--- src/rtl/uart_tx_serializer.sv ---
// uart_tx_serializer
//   Buffers bytes offered on data_in_i in a small FIFO and sends them on a
//   single 8N1 serial line (start bit, 8 data bits LSB first, stop bit).
//   The core side has no backpressure, so a byte offered while the FIFO is
//   full is dropped and a sticky overflow flag is raised.
//
// Ports
//   clock_i           system clock, rising edge
//   reset_i           synchronous active-high reset
//   data_in_i[8]      valid strobe; data_in_i[7:0] = byte
//   overflow_clear_i  clears the sticky overflow flag
//   tx_o              serial line, idles high, registered
//   busy_o            high while a frame is on the line
//   fifo_count_o      bytes queued, excluding the byte being shifted out
//   full_o            fifo_count_o == FIFO_DEPTH
//   overflow_o        sticky, set when an offered byte is dropped
//
// state | meaning
// IDLE  | line high, waiting for a queued byte
// START | start bit (low) for CLKS_PER_BIT cycles
// DATA  | 8 data bits, LSB first, CLKS_PER_BIT cycles each
// STOP  | stop bit (high); pops the next byte directly into START if queued
module uart_tx_serializer #(
  parameter int unsigned CLKS_PER_BIT = 4,
  parameter int unsigned FIFO_DEPTH   = 8,
  parameter int unsigned DEPTH_LOG2   = 3
) (
  input  logic                  clock_i,
  input  logic                  reset_i,
  input  logic [8:0]            data_in_i,
  input  logic                  overflow_clear_i,
  output logic                  tx_o,
  output logic                  busy_o,
  output logic [DEPTH_LOG2:0]   fifo_count_o,
  output logic                  full_o,
  output logic                  overflow_o
);

  localparam int unsigned CNT_W = (CLKS_PER_BIT > 1) ? $clog2(CLKS_PER_BIT) : 1;
  localparam logic [CNT_W-1:0]    BIT_LAST   = CNT_W'(CLKS_PER_BIT - 1);
  localparam logic [DEPTH_LOG2:0] COUNT_FULL = (DEPTH_LOG2 + 1)'(FIFO_DEPTH);

  typedef enum logic [1:0] {
    IDLE  = 2'd0,
    START = 2'd1,
    DATA  = 2'd2,
    STOP  = 2'd3
  } state_t;

  state_t                state_q, state_d;
  logic [CNT_W-1:0]      bit_cnt_q, bit_cnt_d;
  logic [2:0]            idx_q, idx_d;
  logic [7:0]            shift_q, shift_d;
  logic                  tx_q, tx_d;

  logic [7:0]            mem_q [FIFO_DEPTH];
  logic [DEPTH_LOG2-1:0] wr_ptr_q, wr_ptr_d;
  logic [DEPTH_LOG2-1:0] rd_ptr_q, rd_ptr_d;
  logic [DEPTH_LOG2:0]   count_q, count_d;
  logic                  overflow_q, overflow_d;

  logic                  pop;
  logic                  push_ok;
  logic                  drop;
  logic                  bit_last;
  logic                  fifo_empty;

  assign bit_last   = (bit_cnt_q == BIT_LAST);
  assign fifo_empty = (count_q == '0);

  // A full FIFO still accepts a byte when the head is popped at the same edge.
  assign push_ok = data_in_i[8] && ((count_q != COUNT_FULL) || pop);
  assign drop    = data_in_i[8] && !push_ok;

  always_comb begin
    state_d   = state_q;
    bit_cnt_d = bit_cnt_q;
    idx_d     = idx_q;
    shift_d   = shift_q;
    pop       = 1'b0;

    case (state_q)
      IDLE: begin
        if (!fifo_empty) begin
          pop       = 1'b1;
          shift_d   = mem_q[rd_ptr_q];
          bit_cnt_d = '0;
          state_d   = START;
        end
      end
      START: begin
        if (bit_last) begin
          bit_cnt_d = '0;
          idx_d     = '0;
          state_d   = DATA;
        end else begin
          bit_cnt_d = bit_cnt_q + 1'b1;
        end
      end
      DATA: begin
        if (bit_last) begin
          bit_cnt_d = '0;
          shift_d   = shift_q >> 1;
          if (idx_q == 3'd7) begin
            state_d = STOP;
          end else begin
            idx_d = idx_q + 1'b1;
          end
        end else begin
          bit_cnt_d = bit_cnt_q + 1'b1;
        end
      end
      STOP: begin
        if (bit_last) begin
          bit_cnt_d = '0;
          if (!fifo_empty) begin
            pop     = 1'b1;
            shift_d = mem_q[rd_ptr_q];
            state_d = START;
          end else begin
            state_d = IDLE;
          end
        end else begin
          bit_cnt_d = bit_cnt_q + 1'b1;
        end
      end
      default: state_d = IDLE;
    endcase

    // Line level is decided from the next state so tx_o comes straight
    // from a flop and changes on the same edge as the state.
    case (state_d)
      START:   tx_d = 1'b0;
      DATA:    tx_d = shift_d[0];
      default: tx_d = 1'b1;
    endcase
  end

  always_comb begin
    wr_ptr_d   = wr_ptr_q;
    rd_ptr_d   = rd_ptr_q;
    count_d    = count_q;
    overflow_d = overflow_q;

    if (push_ok) wr_ptr_d = wr_ptr_q + 1'b1;
    if (pop)     rd_ptr_d = rd_ptr_q + 1'b1;

    case ({push_ok, pop})
      2'b10:   count_d = count_q + 1'b1;
      2'b01:   count_d = count_q - 1'b1;
      default: count_d = count_q;
    endcase

    // A drop at the same edge as a clear leaves the flag set.
    if (drop) begin
      overflow_d = 1'b1;
    end else if (overflow_clear_i) begin
      overflow_d = 1'b0;
    end
  end

  always_ff @(posedge clock_i) begin
    if (reset_i) begin
      state_q    <= IDLE;
      bit_cnt_q  <= '0;
      idx_q      <= '0;
      shift_q    <= '0;
      tx_q       <= 1'b1;
      wr_ptr_q   <= '0;
      rd_ptr_q   <= '0;
      count_q    <= '0;
      overflow_q <= 1'b0;
    end else begin
      state_q    <= state_d;
      bit_cnt_q  <= bit_cnt_d;
      idx_q      <= idx_d;
      shift_q    <= shift_d;
      tx_q       <= tx_d;
      wr_ptr_q   <= wr_ptr_d;
      rd_ptr_q   <= rd_ptr_d;
      count_q    <= count_d;
      overflow_q <= overflow_d;
    end
  end

  // Storage needs no reset; occupancy is tracked by count_q.
  always_ff @(posedge clock_i) begin
    if (!reset_i && push_ok) begin
      mem_q[wr_ptr_q] <= data_in_i[7:0];
    end
  end

  assign tx_o         = tx_q;
  assign busy_o       = (state_q != IDLE);
  assign fifo_count_o = count_q;
  assign full_o       = (count_q == COUNT_FULL);
  assign overflow_o   = overflow_q;

endmodule

--- config.mk ---
export PLATFORM = ihp-sg13g2
export DESIGN_NAME = uart_tx_serializer
export DESIGN_NICKNAME = d
export VERILOG_FILES = /design/src/rtl/uart_tx_serializer.sv
export SDC_FILE = /design/constraint.sdc
export NUM_CORES = 1
export LEC_CHECK = 0
export CAP_MARGIN = 20
export CORE_MARGIN = 24
export CORE_UTILIZATION = 50
export DETAILED_ROUTE_END_ITERATION = 10
export DONT_BUFFER_PORTS = 1
export PLACE_DENSITY = 0.65
export SLEW_MARGIN = 0
export SYNTH_ARGS = -nofsm -noshare
export SYNTH_HDL_FRONTEND = slang
export SYNTH_SLANG_ARGS = --single-unit
--- constraint.sdc ---
create_clock -name clock_i -period 1.3 [get_ports clock_i]
set_input_delay 0.26 -clock clock_i [delete_from_list [all_inputs] [get_ports clock_i]]
set_output_delay 0.26 -clock clock_i [all_outputs]
set_load 0.05 [all_outputs]
== After elaboration in Yosys (flattened, before gate mapping) ==
Memory sizes are Yosys's and may differ from the RTL's. A register that Yosys moved wholly into a read port is not among the register bits.
Index checks and enable logic that the tools add are counted.

* Flip-flop bits (word level): 27
* RAM bits: 64
* Bits of input ports: 12
* Output and inout port bits: 8
* Word-level logic and storage cells: 78
* Memories kept: 1

* $add $sub $neg: 6
* Equal/unequal tests: 16
* Multiplexer cells: 29
* Reduce and logical (&&, ||, !) cells: 16

{| class="wikitable"
|+ Memory list
! memory !! words !! bits a word !! rd ports !! clocked after Yosys merged registers in !! write ports !! RTL line !! source
|-
| mem_q || 8 || 8 || 1 || 1 || 1 || 56 || <nowiki>logic [7:0] mem_q [FIFO_DEPTH];</nowiki>
|}

{| class="wikitable"
|+ Operators by type and width
! operator !! count
|-
| $mux W8 || 3
|-
| $pmux W8 S3 || 1
|-
| $mux W3 || 5
|-
| $mux W2 || 7
|-
| $eq A2 B2 Y1 const B || 5
|-
| $ne A2 B2 Y1 const B || 5
|-
| $add A3 B1 Y3 const B || 3
|-
| $pmux W2 S4 || 1
|-
| $pmux W4 S2 || 1
|-
| $reduce_bool A2 Y1 || 4
|-
| $mux W1 || 7
|-
| $eq A2 B1 Y1 const B || 3
|-
| $pmux W3 S2 || 1
|-
| $add A4 B1 Y4 const B || 1
|-
| $eq A4 B4 Y1 const B || 1
|-
| $logic_not A4 Y1 || 1
|-
| $ne A4 B4 Y1 const B || 1
|-
| $pmux W1 S2 || 2
|-
| $pmux W2 S2 || 1
|-
| $reduce_and A4 Y1 || 1
|-
| $sub A4 B1 Y4 const B || 1
|-
| $eq A3 B3 Y1 const B || 1
|-
| $logic_and A1 B1 Y1 || 3
|-
| $reduce_and A3 Y1 || 1
|-
| other kinds (6) || 7
|}

== Longest topological paths before layout ==
Gate-level depths: netlist of the first run.

* Depth after elaboration: 9
* Depth in mapped cells: 8
* Depth with buffers taken out: 6

== Worst setup path after synthesis of the first run ==
Ideal clock, no wire load.

* Path kind: flip-flop to flip-flop
* From: register count_q[1] (netlist: fifo_count_o[1])
* To: register count_q[3] (netlist: fifo_count_o[3])
* Library setup time: 0.123 ns
* Arrival: 1.236 ns
* Data required time: 1.177 ns
* Path slack: -0.058 ns
* Cell stages (with the launch flop): 7
* Buffers on the path: 1
* Clock period less this slack: 1.358 ns
* Cells stage by stage: dfrbpq_1 buf_8 or2_1 nor2_1 a22oi_1 xor2_1 nor2_1

* Word-level cells in the longest chain between the ends: 8
* Elaborated cells between the ends (all ways): 13
* Those cells by class: add/sub: 2; eq/ne: 3; mux: 4; reduce/logical: 4

{| class="wikitable"
|+ Ends and longest elaborated chain
! item !! RTL line !! source
|-
| from (decl) || 59 || <nowiki>logic [DEPTH_LOG2:0] count_q, count_d;</nowiki>
|-
| from (signal assigned) || 181 || <nowiki>count_q <= count_d;</nowiki>
|-
| $logic_not A4 Y1 || 69 || <nowiki>assign fifo_empty = (count_q == '0);</nowiki>
|-
| $mux W1 || 84, 116 ||
|-
| $mux W1 || 114 || <nowiki>if (bit_last) begin</nowiki>
|-
| $pmux W1 S2 || 82 || <nowiki>case (state_q)</nowiki>
|-
| $logic_or A1 B1 Y1 || 72 || <nowiki>assign push_ok = data_in_i[8] && ((count_q != COUNT_FULL) || pop);</nowiki>
|-
| $logic_and A1 B1 Y1 || 72 ||
|-
| $eq A2 B1 Y1 / $eq A2 B2 Y1 (equally long branches) || 148 || <nowiki>case ({push_ok, pop})</nowiki>
|-
| $pmux W4 S2 / $reduce_bool A2 Y1 (equally long branches) || -- ||
|}

Several ways; a longest one is shown, not always the timed one.
A chain may end at the register's enable or synchronous reset.

== Worst setup path in the final report of the first run ==
* From: register bit_cnt_q[1]
* To: memory mem_q[3][6]

* Word-level cells in the longest chain between the ends: 8

{| class="wikitable"
|+ Ends and longest elaborated chain
! item !! RTL line !! source
|-
| from (decl) || 51 || <nowiki>logic [CNT_W-1:0] bit_cnt_q, bit_cnt_d;</nowiki>
|-
| from (signal assigned) || 175 || <nowiki>bit_cnt_q <= bit_cnt_d;</nowiki>
|-
| $eq A2 B2 Y1 || 68 || <nowiki>assign bit_last = (bit_cnt_q == BIT_LAST);</nowiki>
|-
| $mux W1 || 114 ||
|-
| $pmux W1 S2 || 82 ||
|-
| $logic_or A1 B1 Y1 || 72 ||
|-
| $logic_and A1 B1 Y1 || 72 ||
|-
| $logic_and A1 B1 Y1 || 188 || <nowiki>if (!reset_i && push_ok) begin</nowiki>
|-
| $mux W1 || 188 ||
|-
| $mux W1 (not written as such) || 189 || <nowiki>mem_q[wr_ptr_q] <= data_in_i[7:0];</nowiki>
|-
| to (decl) || 56 ||
|}

No other way between the ends.

==> results.md, run 1 <==
- Failing checks: fanout limit
- Largest net degree at the start of global routing: 21
- DR pass1 iterations: 4
- Type of origin of the critical path: flip-flop
- First-pass GRT wire length: around 20 mm
- Max-fanout violation count: 1
- Pleak: ~460 nW
- CTS Buffer Depth: 2
- Pre-CTS setup slack: 73.77 ps
- Total grt overflow: 0
- Synthesized area: 8341 sq um
- Commonest non-fill, non-tap cell in the layout: tiehi
- Detail Placement HPWL: roughly 9.2 mm
- Cell taking the most area after synthesis: dfrbpq_1
- Synth top area share: 55.21%
- CTS Root Cell: buf_4
- Post-place instance area: 9034 sq um
- Most frequent cells in the layout: 94 x tiehi, 90 x dfrbpq_1, 72 x mux2_1
- CP Cell Sequence: and4_1 > nor4_2 > nor3_2 > nand3b_1 > buf_8 > mux2_1
- Clock latency on the worst-skew pair: between 300 and 400 ps
- Ports: 20
- Rel. slew slack: roughly 87%
- Vias in the first global route: around 3100
- Number of distinct library cells after synthesis: 32
- Power Dens Cells: 795.4 nW/um^2
- Worst path buffer plus inverter count: 1
- Worst VDD drop: slightly above 9000 uV
- Die H: 177.2 um
- Average wire per standard cell: 26.09 um
- Fin worst setup slack: 55.72 ps
- TNS Setup: 0 ps
- Tap Count: 0
- Chip width: 177.2 um
- Top cells by area, synth: dfrbpq_1 55%, mux2_1 16%, mux4_1 7.3%, a21oi_1 2.5%, buf_8 2.3%
- Row cnt: 33
- Layout Cells excl Fill: 502
- Clock slew at the register clock pins of the worst setup and hold paths: about 40 ps
- Crit. Startpoint: bit_cnt_q[1]
- Crit path kind: flip-flop to flip-flop
- Share of cells above drive strength 1: 9.761%
- H-tree depth: 4
- Metal3 wire length: slightly below 6 mm
- Min-Delay Path Class: input port to flip-flop
- Port Buffers: 0
- Area Overhead vs Synth: 15.90%
- Warnings, synthesis: 1
- CTS Buf Count: 17
- Routability cong.: 0.4911
- Metal2 WL: around 7.2 mm
- # placed instances: around 460
- Routed wire length: 13.10 mm
- Antenna Cells: 0
- Max frequency: 803.7 MHz
- CP Data Required Time: 1510 ps
- DRT iter0 DRCs: 114
- Metal4 wire length: 114 um
- Layer with the highest usage: Metal2
- Final hold vios: 0
- Sequential share of the synthesized area: 55.21%
- Min-delay src: data_in_i[8]
- Syn Area/Cell: ~23 sq um
- Drt drc: 0
- Routed vias/inst: around 5.8
- Outcome: finished with violations
- Crit share post-route: 95.71%
- Prevailing post-synth register cell: dfrbpq_1
- CP top delay family: simple AND/OR/NAND/NOR gates
- Die ar.: roughly 31000 sq um
- CP max stage delay: 210 ps
- Worst path arrival time: 1460 ps
- Floorplan Core Area: 16110 sq um
- Worst-Margin Slew: 317.9 ps
- CTS tree: done
- Vias: 2891
- Worst reg2reg path startpoint: bit_cnt_q[1]
- Max FO, Critical Path: 8
- Final nets: around 500
- Metal2 usage: 14.09%
- Final ANT Viol Nets: 0
- Synth Register Bits: 94
- GR Util Metal4: 0%
- Final Util: 60.02%
- Final setup violation count: 0
- RSZ-0062 raised after global routing: true
- Metal3 usage: 9.623%
- Slowest CP cell: dfrbpq_2
- Total track usage: 5.809%
- Pwr Total: 7.689 mW
- Clock sinks: 94
- Crit. End Element: flip-flop
- Max-cap violations: 0
- Min cycle time layout: about 1200 ps
- Fin Hold WS: around 47 ps
- Clock Skews: 2.560 ps
- Fin. max-slew vios: 0
- Fin area: 9667 sq um
- Antenna violations before repair: 0
- Synth Instances: about 370
- Starting density of the core: 51.79%
metal layers:
| layer | up-vias | part of all wire [%] |
|---|---|---|
| Metal5 | - | 0 |
| Metal2 | 1313 | 55 |
| Metal3 | 20 | 44 |
| Metal1 | 1558 | - |
| Metal4 | 0 | 0.87 |
cell type report:
| class | instances | area [sq um] |
|---|---|---|
| Multi-Input combinational cell | 226 | 3255 |
| Inverter | 10 | 56.25 |
| Fill cell | 808 | 6439 |
| Clock inverter | 2 | 10.89 |
| Sequential cell | 94 | 4612 |
| Tie cell | 94 | 682.2 |
| Timing Repair Buffer | 46 | 564.3 |
| Clock buffer | 30 | 486.3 |
registers in the layout, summed over array words and instances, names as in the netlist, named ones only:
name / cells
shift_q: 8
wr_ptr_q: 3
tx_o: 1
bit_cnt_q: 2
state_q: 2
overflow_o: 1
idx_q: 3
rd_ptr_q: 3
mem_q: 64
fifo_count_o: 4
repair_timing:
item / CTS / global route
hold buffers: 2 / 1
endpoints found under the hold margin: 20 / 4
pin swaps: 0 / 4
endpoints found under the setup margin: 1 / 18
setup buffers: 0 / 3
resized for setup: 1 / 10
cell usage after synthesis, types with 2 or more instances:
| master | instances |
|---|---|
| a21oi_1 | 23 |
| a221oi_1 | 2 |
| a22oi_1 | 11 |
| and2_1 | 3 |
| and3_1 | 2 |
| buf_1 | 16 |
| buf_2 | 9 |
| buf_4 | 3 |
| buf_8 | 8 |
| dfrbpq_1 | 94 |
| inv_1 | 9 |
| mux2_1 | 72 |
| mux4_1 | 16 |
| nand2_1 | 16 |
| nand2b_1 | 7 |
| nand3_1 | 8 |
| nand3b_1 | 3 |
| nor2_1 | 21 |
| nor2_2 | 2 |
| nor2b_1 | 4 |
| nor3_1 | 7 |
| nor3_2 | 2 |
| nor4_1 | 3 |
| o21ai_1 | 10 |
| or2_1 | 2 |
| xnor2_1 | 5 |
| xor2_1 | 4 |
cell families after synthesis:
kind of cell	count (synthesis)	share of synthesized area (%)
compound gates	46	5.368
xor+xnor	9	1.566
buf+inv	46	5.830
flops	94	55.21
simple gates	83	8.963
other cells	1	0.08702
mux	88	22.97
path summary, 6_finish.rpt:
path                 end  slack (ps)  cells after the start
min           overflow_o          50                      2
max reg2reg  mem_q[3][6]          60                      6
max          mem_q[3][6]          60                      6
min reg2reg   shift_q[4]         300                      2
report_power, final:
group	switching [mW]	total [mW]	internal, mW
registers	0.219	4.77	4.55
clock network	0.743	1.79	1.04
logic	0.500	1.13	0.631
total	1.46	7.69	6.23
(Power assumes the default switching activity.)
==> run 2: changes to the inputs <==
--- a/config.mk
+++ b/config.mk
@@ -11,6 +11,7 @@
 export DETAILED_ROUTE_END_ITERATION = 10
 export DONT_BUFFER_PORTS = 1
 export PLACE_DENSITY = 0.65
+export REMOVE_ABC_BUFFERS = 1
 export SLEW_MARGIN = 0
 export SYNTH_ARGS = -nofsm -noshare
 export SYNTH_HDL_FRONTEND = slang
==> results.md, run 2 (synthesis gave the netlist of run 1 again) <==
- Largest net degree at the start of global routing: 24
- Sequential Area: 4614 sq um
- CTS Buf Count: 17
- Crit path kind: flip-flop to flip-flop
- Failing checks: fanout limit
- Type of origin of the critical path: flip-flop
- Crit share post-route: between 90% and 100%
- Die H: 177.2 um
- Worst-Margin Slew: between 300 and 400 ps
- Pwr Total: roughly 7.5 mW
- Total grt overflow: 0
- Area Overhead vs Synth: 14.73%
- Metal3 usage: 9.757%
- Top reg by flops: mem_q
- DR pass1 iterations: 4
- Detail Placement HPWL: between 9 and 10 mm
- Vias in the first global route: 3104
- Port Buffers: 0
- CTS tree: done
- Worst path buffer plus inverter count: 2
- Crit. End Element: flip-flop
- Fillers: 777
- Tap Count: 0
- Commonest non-fill, non-tap cell in the layout: tiehi
- Rel. slew slack: 87.17%
- Worst VDD drop: 6769 uV
- Starting density of the core: 51.79%
- Final ANT Viol Nets: 0
- Metal2 usage: 14.53%
- Total track usage: 5.942%
- Max-fanout violation count: 1
- CTS Buffer Depth: 2
- Fin. max-slew vios: 0
- Area of the multi-input gates: 3266 sq um
- TNS Setup: 0 ps
- Routability cong.: 0.4958
- Fin Hold WS: between 40 and 50 ps
- H-tree depth: 4
- Drt drc: 0
- Antenna Cells: 0
- Antenna violations before repair: 0
- Clock slew at the register clock pins of the worst setup and hold paths: around 40 ps
- Slowest CP cell: nor4_2
- Routed vias/inst: ~6
- Routed wire length: 13.18 mm
- DRT iter0 DRCs: 167
- Row cnt: 33
- GR Util Metal4: 0%
- Clock latency on the worst-skew pair: between 300 and 400 ps
- First-pass GRT wire length: 20.80 mm
- CP top delay family: simple AND/OR/NAND/NOR gates
- Final hold vios: 0
- Worst path arrival time: 1450 ps
- Outcome: finished with violations
- Clock Skews: 3.623 ps
- Final setup violation count: 0
- Max-cap violations: 0
- Clock sinks: 94
- Power Dens Cells: a little under 800 nW/um^2
- Max FFs per register: 64
- Average wire per standard cell: 26.62 um
- Die ar.: 31380 sq um
- Chip width: 177.2 um
- Layer with the highest usage: Metal2
- CTS Root Cell: buf_4
- Final nets: 507
- CP Data Required Time: 1520 ps
- Floorplan Core Area: 16110 sq um
- Share of cells above drive strength 1: 10.51%
- Most frequent cells in the layout: 94 x tiehi, 89 x dfrbpq_1, 72 x mux2_1
- Max frequency: 808.4 MHz
- CP Cell Sequence: or2_1 > nor4_2 > nor3_2 > buf_2 > nand2_2 > buf_8 > mux2_1
- Pleak: 470.5 nW
- Min-Delay Path Class: input port to flip-flop
- Max FO, Critical Path: 8
- Vias: 2946
- RSZ-0062 raised after global routing: true
- CP max stage delay: 250 ps
- Min cycle time layout: 1237 ps
- Ports: 20
## run 2: what timing repair did
action,CTS,global route
setup buffers,0,9
hold buffers,1,0
endpoints found under the hold margin,25,0
resized for setup,4,18
setup endpoints to repair,2,70
pin swaps,1,3
## run 2: metal layers
layer   routed length (um)  part of all wire (%)
Metal2                6981                    53
Metal3                5923                    45
Metal4                 275                   2.1
Metal5                   0                     0
## run 2: final timing paths
path | start | to | slack (ps) | cells past startpoint
setup / recovery | fifo_count_o[1] | mem_q[1][2] | 60 | 7
hold reg to reg | shift_q[5] | shift_q[5] | 300 | 2
hold / removal | reset_i | tx_o | 40 | 2
setup reg to reg | fifo_count_o[1] | mem_q[1][2] | 60 | 7
## run 2: per-stage QoR
stage	worst slack [ps]	instances	instance area, sq um	utilization [%]
after CTS	20.46	487	9448	58.66
after global routing	-27.56	495	9569	59.41
after detailed placement	36.24	468	9018	55.99
after global placement	59.40	468	9018	55.99
final	63.00	495	9569	59.41
after floorplan	-260.1	424	8586	-
## run 2: area by class of cell
type	count	share of cell area, %
timing repair buffer	52	5.726
clock inverter	2	0.1138
multi-input combinational	226	34.13
inverter	10	0.5878
sequential	94	48.22
tie	94	7.129
clock buffer	17	4.096
## run 2: worst register-to-register path, delay by kind of cell (launching register included)
family / cells / stage delay [ps]
DFF: 1 / 200
muxes: 1 / 160
buffers and inverters: 2 / 210
and+or+nand+nor: 4 / 560
## run 2: power breakdown
part	internal [mW]	total [mW]	switching, mW
clock	0.933	1.63	0.700
combinational	0.639	1.14	0.501
sequential	4.55	4.78	0.222
total	6.13	7.55	1.42
==> run 3: changes to the inputs <==
--- a/config.mk
+++ b/config.mk
@@ -10,7 +10,7 @@
 export CORE_UTILIZATION = 50
 export DETAILED_ROUTE_END_ITERATION = 10
 export DONT_BUFFER_PORTS = 1
-export PLACE_DENSITY = 0.65
+export PLACE_DENSITY = 0.71
 export REMOVE_ABC_BUFFERS = 1
 export SLEW_MARGIN = 0
 export SYNTH_ARGS = -nofsm -noshare
==> results.md, run 3 (synthesis gave the netlist of run 1 again) <==
- Largest net degree at the start of global routing: 29
- Detail Placement HPWL: 9.181 mm
- CTS Root Cell: buf_4
- Die ar.: 31380 sq um
- Port Buffers: 0
- Crit path kind: flip-flop to flip-flop
- Max frequency: 777.2 MHz
- DR pass1 iterations: 4
- Type of origin of the critical path: flip-flop
- Vias: a little under 3000
- Average wire per standard cell: 26.05 um
- Rel. slew slack: around 82%
- Worst path arrival time: 1500 ps
- Most frequent cells in the layout: 94 x tiehi, 88 x dfrbpq_1, 72 x mux2_1
- Floorplan Core Area: roughly 16000 sq um
- Tap Count: 0
- Drt drc: 0
- CP top delay family: simple AND/OR/NAND/NOR gates
- Cell-internal power: roughly 6.1 mW
- DRT iter0 DRCs: 171
- Slowest CP cell: nor3_2
- Worst VDD drop: 10920 uV
- CP max stage delay: around 220 ps
- Worst-Margin Slew: between 400 and 500 ps
- Max FFs per register: 64
- Fin. max-slew vios: 0
- # placed instances: between 400 and 500
- Final hold vios: 0
- Clock sinks: 94
- Clock power frac: 21.6%
- Chip width: 177.2 um
- CP Cell Sequence: buf_1 > nor2_2 > nor4_2 > nor3_2 > nand3b_1 > buf_2 > buf_8 > mux2_1
- Post-place instance area: 8916 sq um
- H-tree depth: 4
- Total grt overflow: 0
- Layout Cells excl Fill: 497
- Clock slew at the register clock pins of the worst setup and hold paths: 40 ps
- Power Dens Cells: 784.5 nW/um^2
- Starting density of the core: 51.79%
- Routed wire length: 12.95 mm
- First-pass GRT wire length: 20.55 mm
- Final setup violation count: 0
- Pleak: 467.9 nW
- Antenna violations before repair: 0
- Metal4 wire length: 280 um
- Net Sw Frac: 18.68%
- Crit share post-route: 98.97%
- Max-cap violations: 0
- Metal3 wire length: approximately 5.4 mm
- Area Overhead vs Synth: 15.12%
- Total track usage: 5.870%
- CTS tree: done
- CTS Buf Count: 17
- CTS Buffer Depth: 2
- Sequential share of power: 63.2%
- Commonest non-fill, non-tap cell in the layout: tiehi
- Final nets: slightly above 500
- Metal2 WL: 7.225 mm
- Psw: around 1.4 mW
- Fillers: 781
- Ports: 20
- Min-Delay Path Class: input port to flip-flop
- Final ANT Viol Nets: 0
- Combinational power share: 15.3%
- Row cnt: 33
- Failing checks: fanout limit
- Max FO, Critical Path: 6
- Min cycle time layout: approximately 1300 ps
- Routability cong.: approximately 0.48
- Max-fanout violation count: 2
- Antenna Cells: 0
- Worst path buffer plus inverter count: 3
- Sequential Area: 4616 sq um
- Clock Skews: 8.359 ps
- Die H: 177.2 um
- Routed vias/inst: 5.928
- Clock latency on the worst-skew pair: 340 ps
- RSZ-0062 raised after global routing: true
- Area of the multi-input gates: around 3300 sq um
- Top reg by flops: mem_q
- Share of cells above drive strength 1: between 10 and 15%
- Vias in the first global route: between 3000 and 4000
- Outcome: finished with violations
- Fin area: approximately 9600 sq um
- Crit. End Element: flip-flop
- CP Data Required Time: 1520 ps
==> run 3: cell count changes in the layout (fill, tap and decap cells not counted), moves of 2 or more <==
cell           delta
dlygate4sd3_1     +3
buf_2             +3
buf_8             -2
buf_1             -3
==> run 3: power groups by stage <==
stage                     Combinational [mW]  Clock, mW  Sequential, mW
after floorplan                        0.782          0            4.80
after global placement                  1.05          0            4.78
after detailed placement                1.08          0            4.80
after CTS                               1.12       1.66            4.76
after global routing                    1.27       1.77            4.80
final                                   1.15       1.62            4.76
==> run 3: layout make-up <==
class	instances	area share (%)
multi-input cells	226	34.07
flip-flops and latches	94	48.07
inverters	10	0.6236
tie cells	94	7.105
repair buffers	54	5.933
clock buffers	17	4.082
clock inverters	2	0.1134
==> run 3: layer usage <==
metal | track usage, % | up-vias | part of all wire (%)
Metal1 | - | 1557 | -
Metal2 | 15.36 | 1337 | 56
Metal3 | 8.854 | 52 | 42
Metal4 | 0 | 0 | 2.2
Metal5 | 0 | - | 0
==> run 3: per-stage QoR <==
| step | setup TNS [ps] | power, mW | utilization (%) | hold slack (ps) | setup WS [ps] |
|---|---|---|---|---|---|
| 3_3_place_gp | 0 | 5.834 | 55.36 | 278.1 | 1.047 |
| 2_1_floorplan | -5817 | 5.583 | - | 267.5 | -260.1 |
| 4_1_cts | 0 | 7.531 | 58.34 | -28.55 | 8.592 |
| 6_report | 0 | 7.533 | 59.61 | 42.19 | 13.39 |
| 3_5_place_dp | -217.5 | 5.882 | 55.36 | 282.7 | -29.17 |
| 5_1_grt | -1249 | 7.832 | 59.61 | 13.15 | -65.59 |
==> run 3: worst paths after layout <==
kind                   start     endpoint  slack, ps  cells past startpoint
setup reg to reg  state_q[1]  mem_q[3][3]         10                      8
hold reg to reg   shift_q[4]   shift_q[4]        300                      2
setup / recovery  state_q[1]  mem_q[3][3]         10                      8
hold / removal       reset_i         tx_o         40                      2
==> run 3: what timing repair did <==
action | in CTS | in global routing
hold buffers | 3 | 1
setup buffers | 1 | 12
gates resized for setup | 7 | 29
setup endpoints to repair | 16 | 74
pin swaps | 1 | 7
endpoints found under the hold margin | 25 | 22
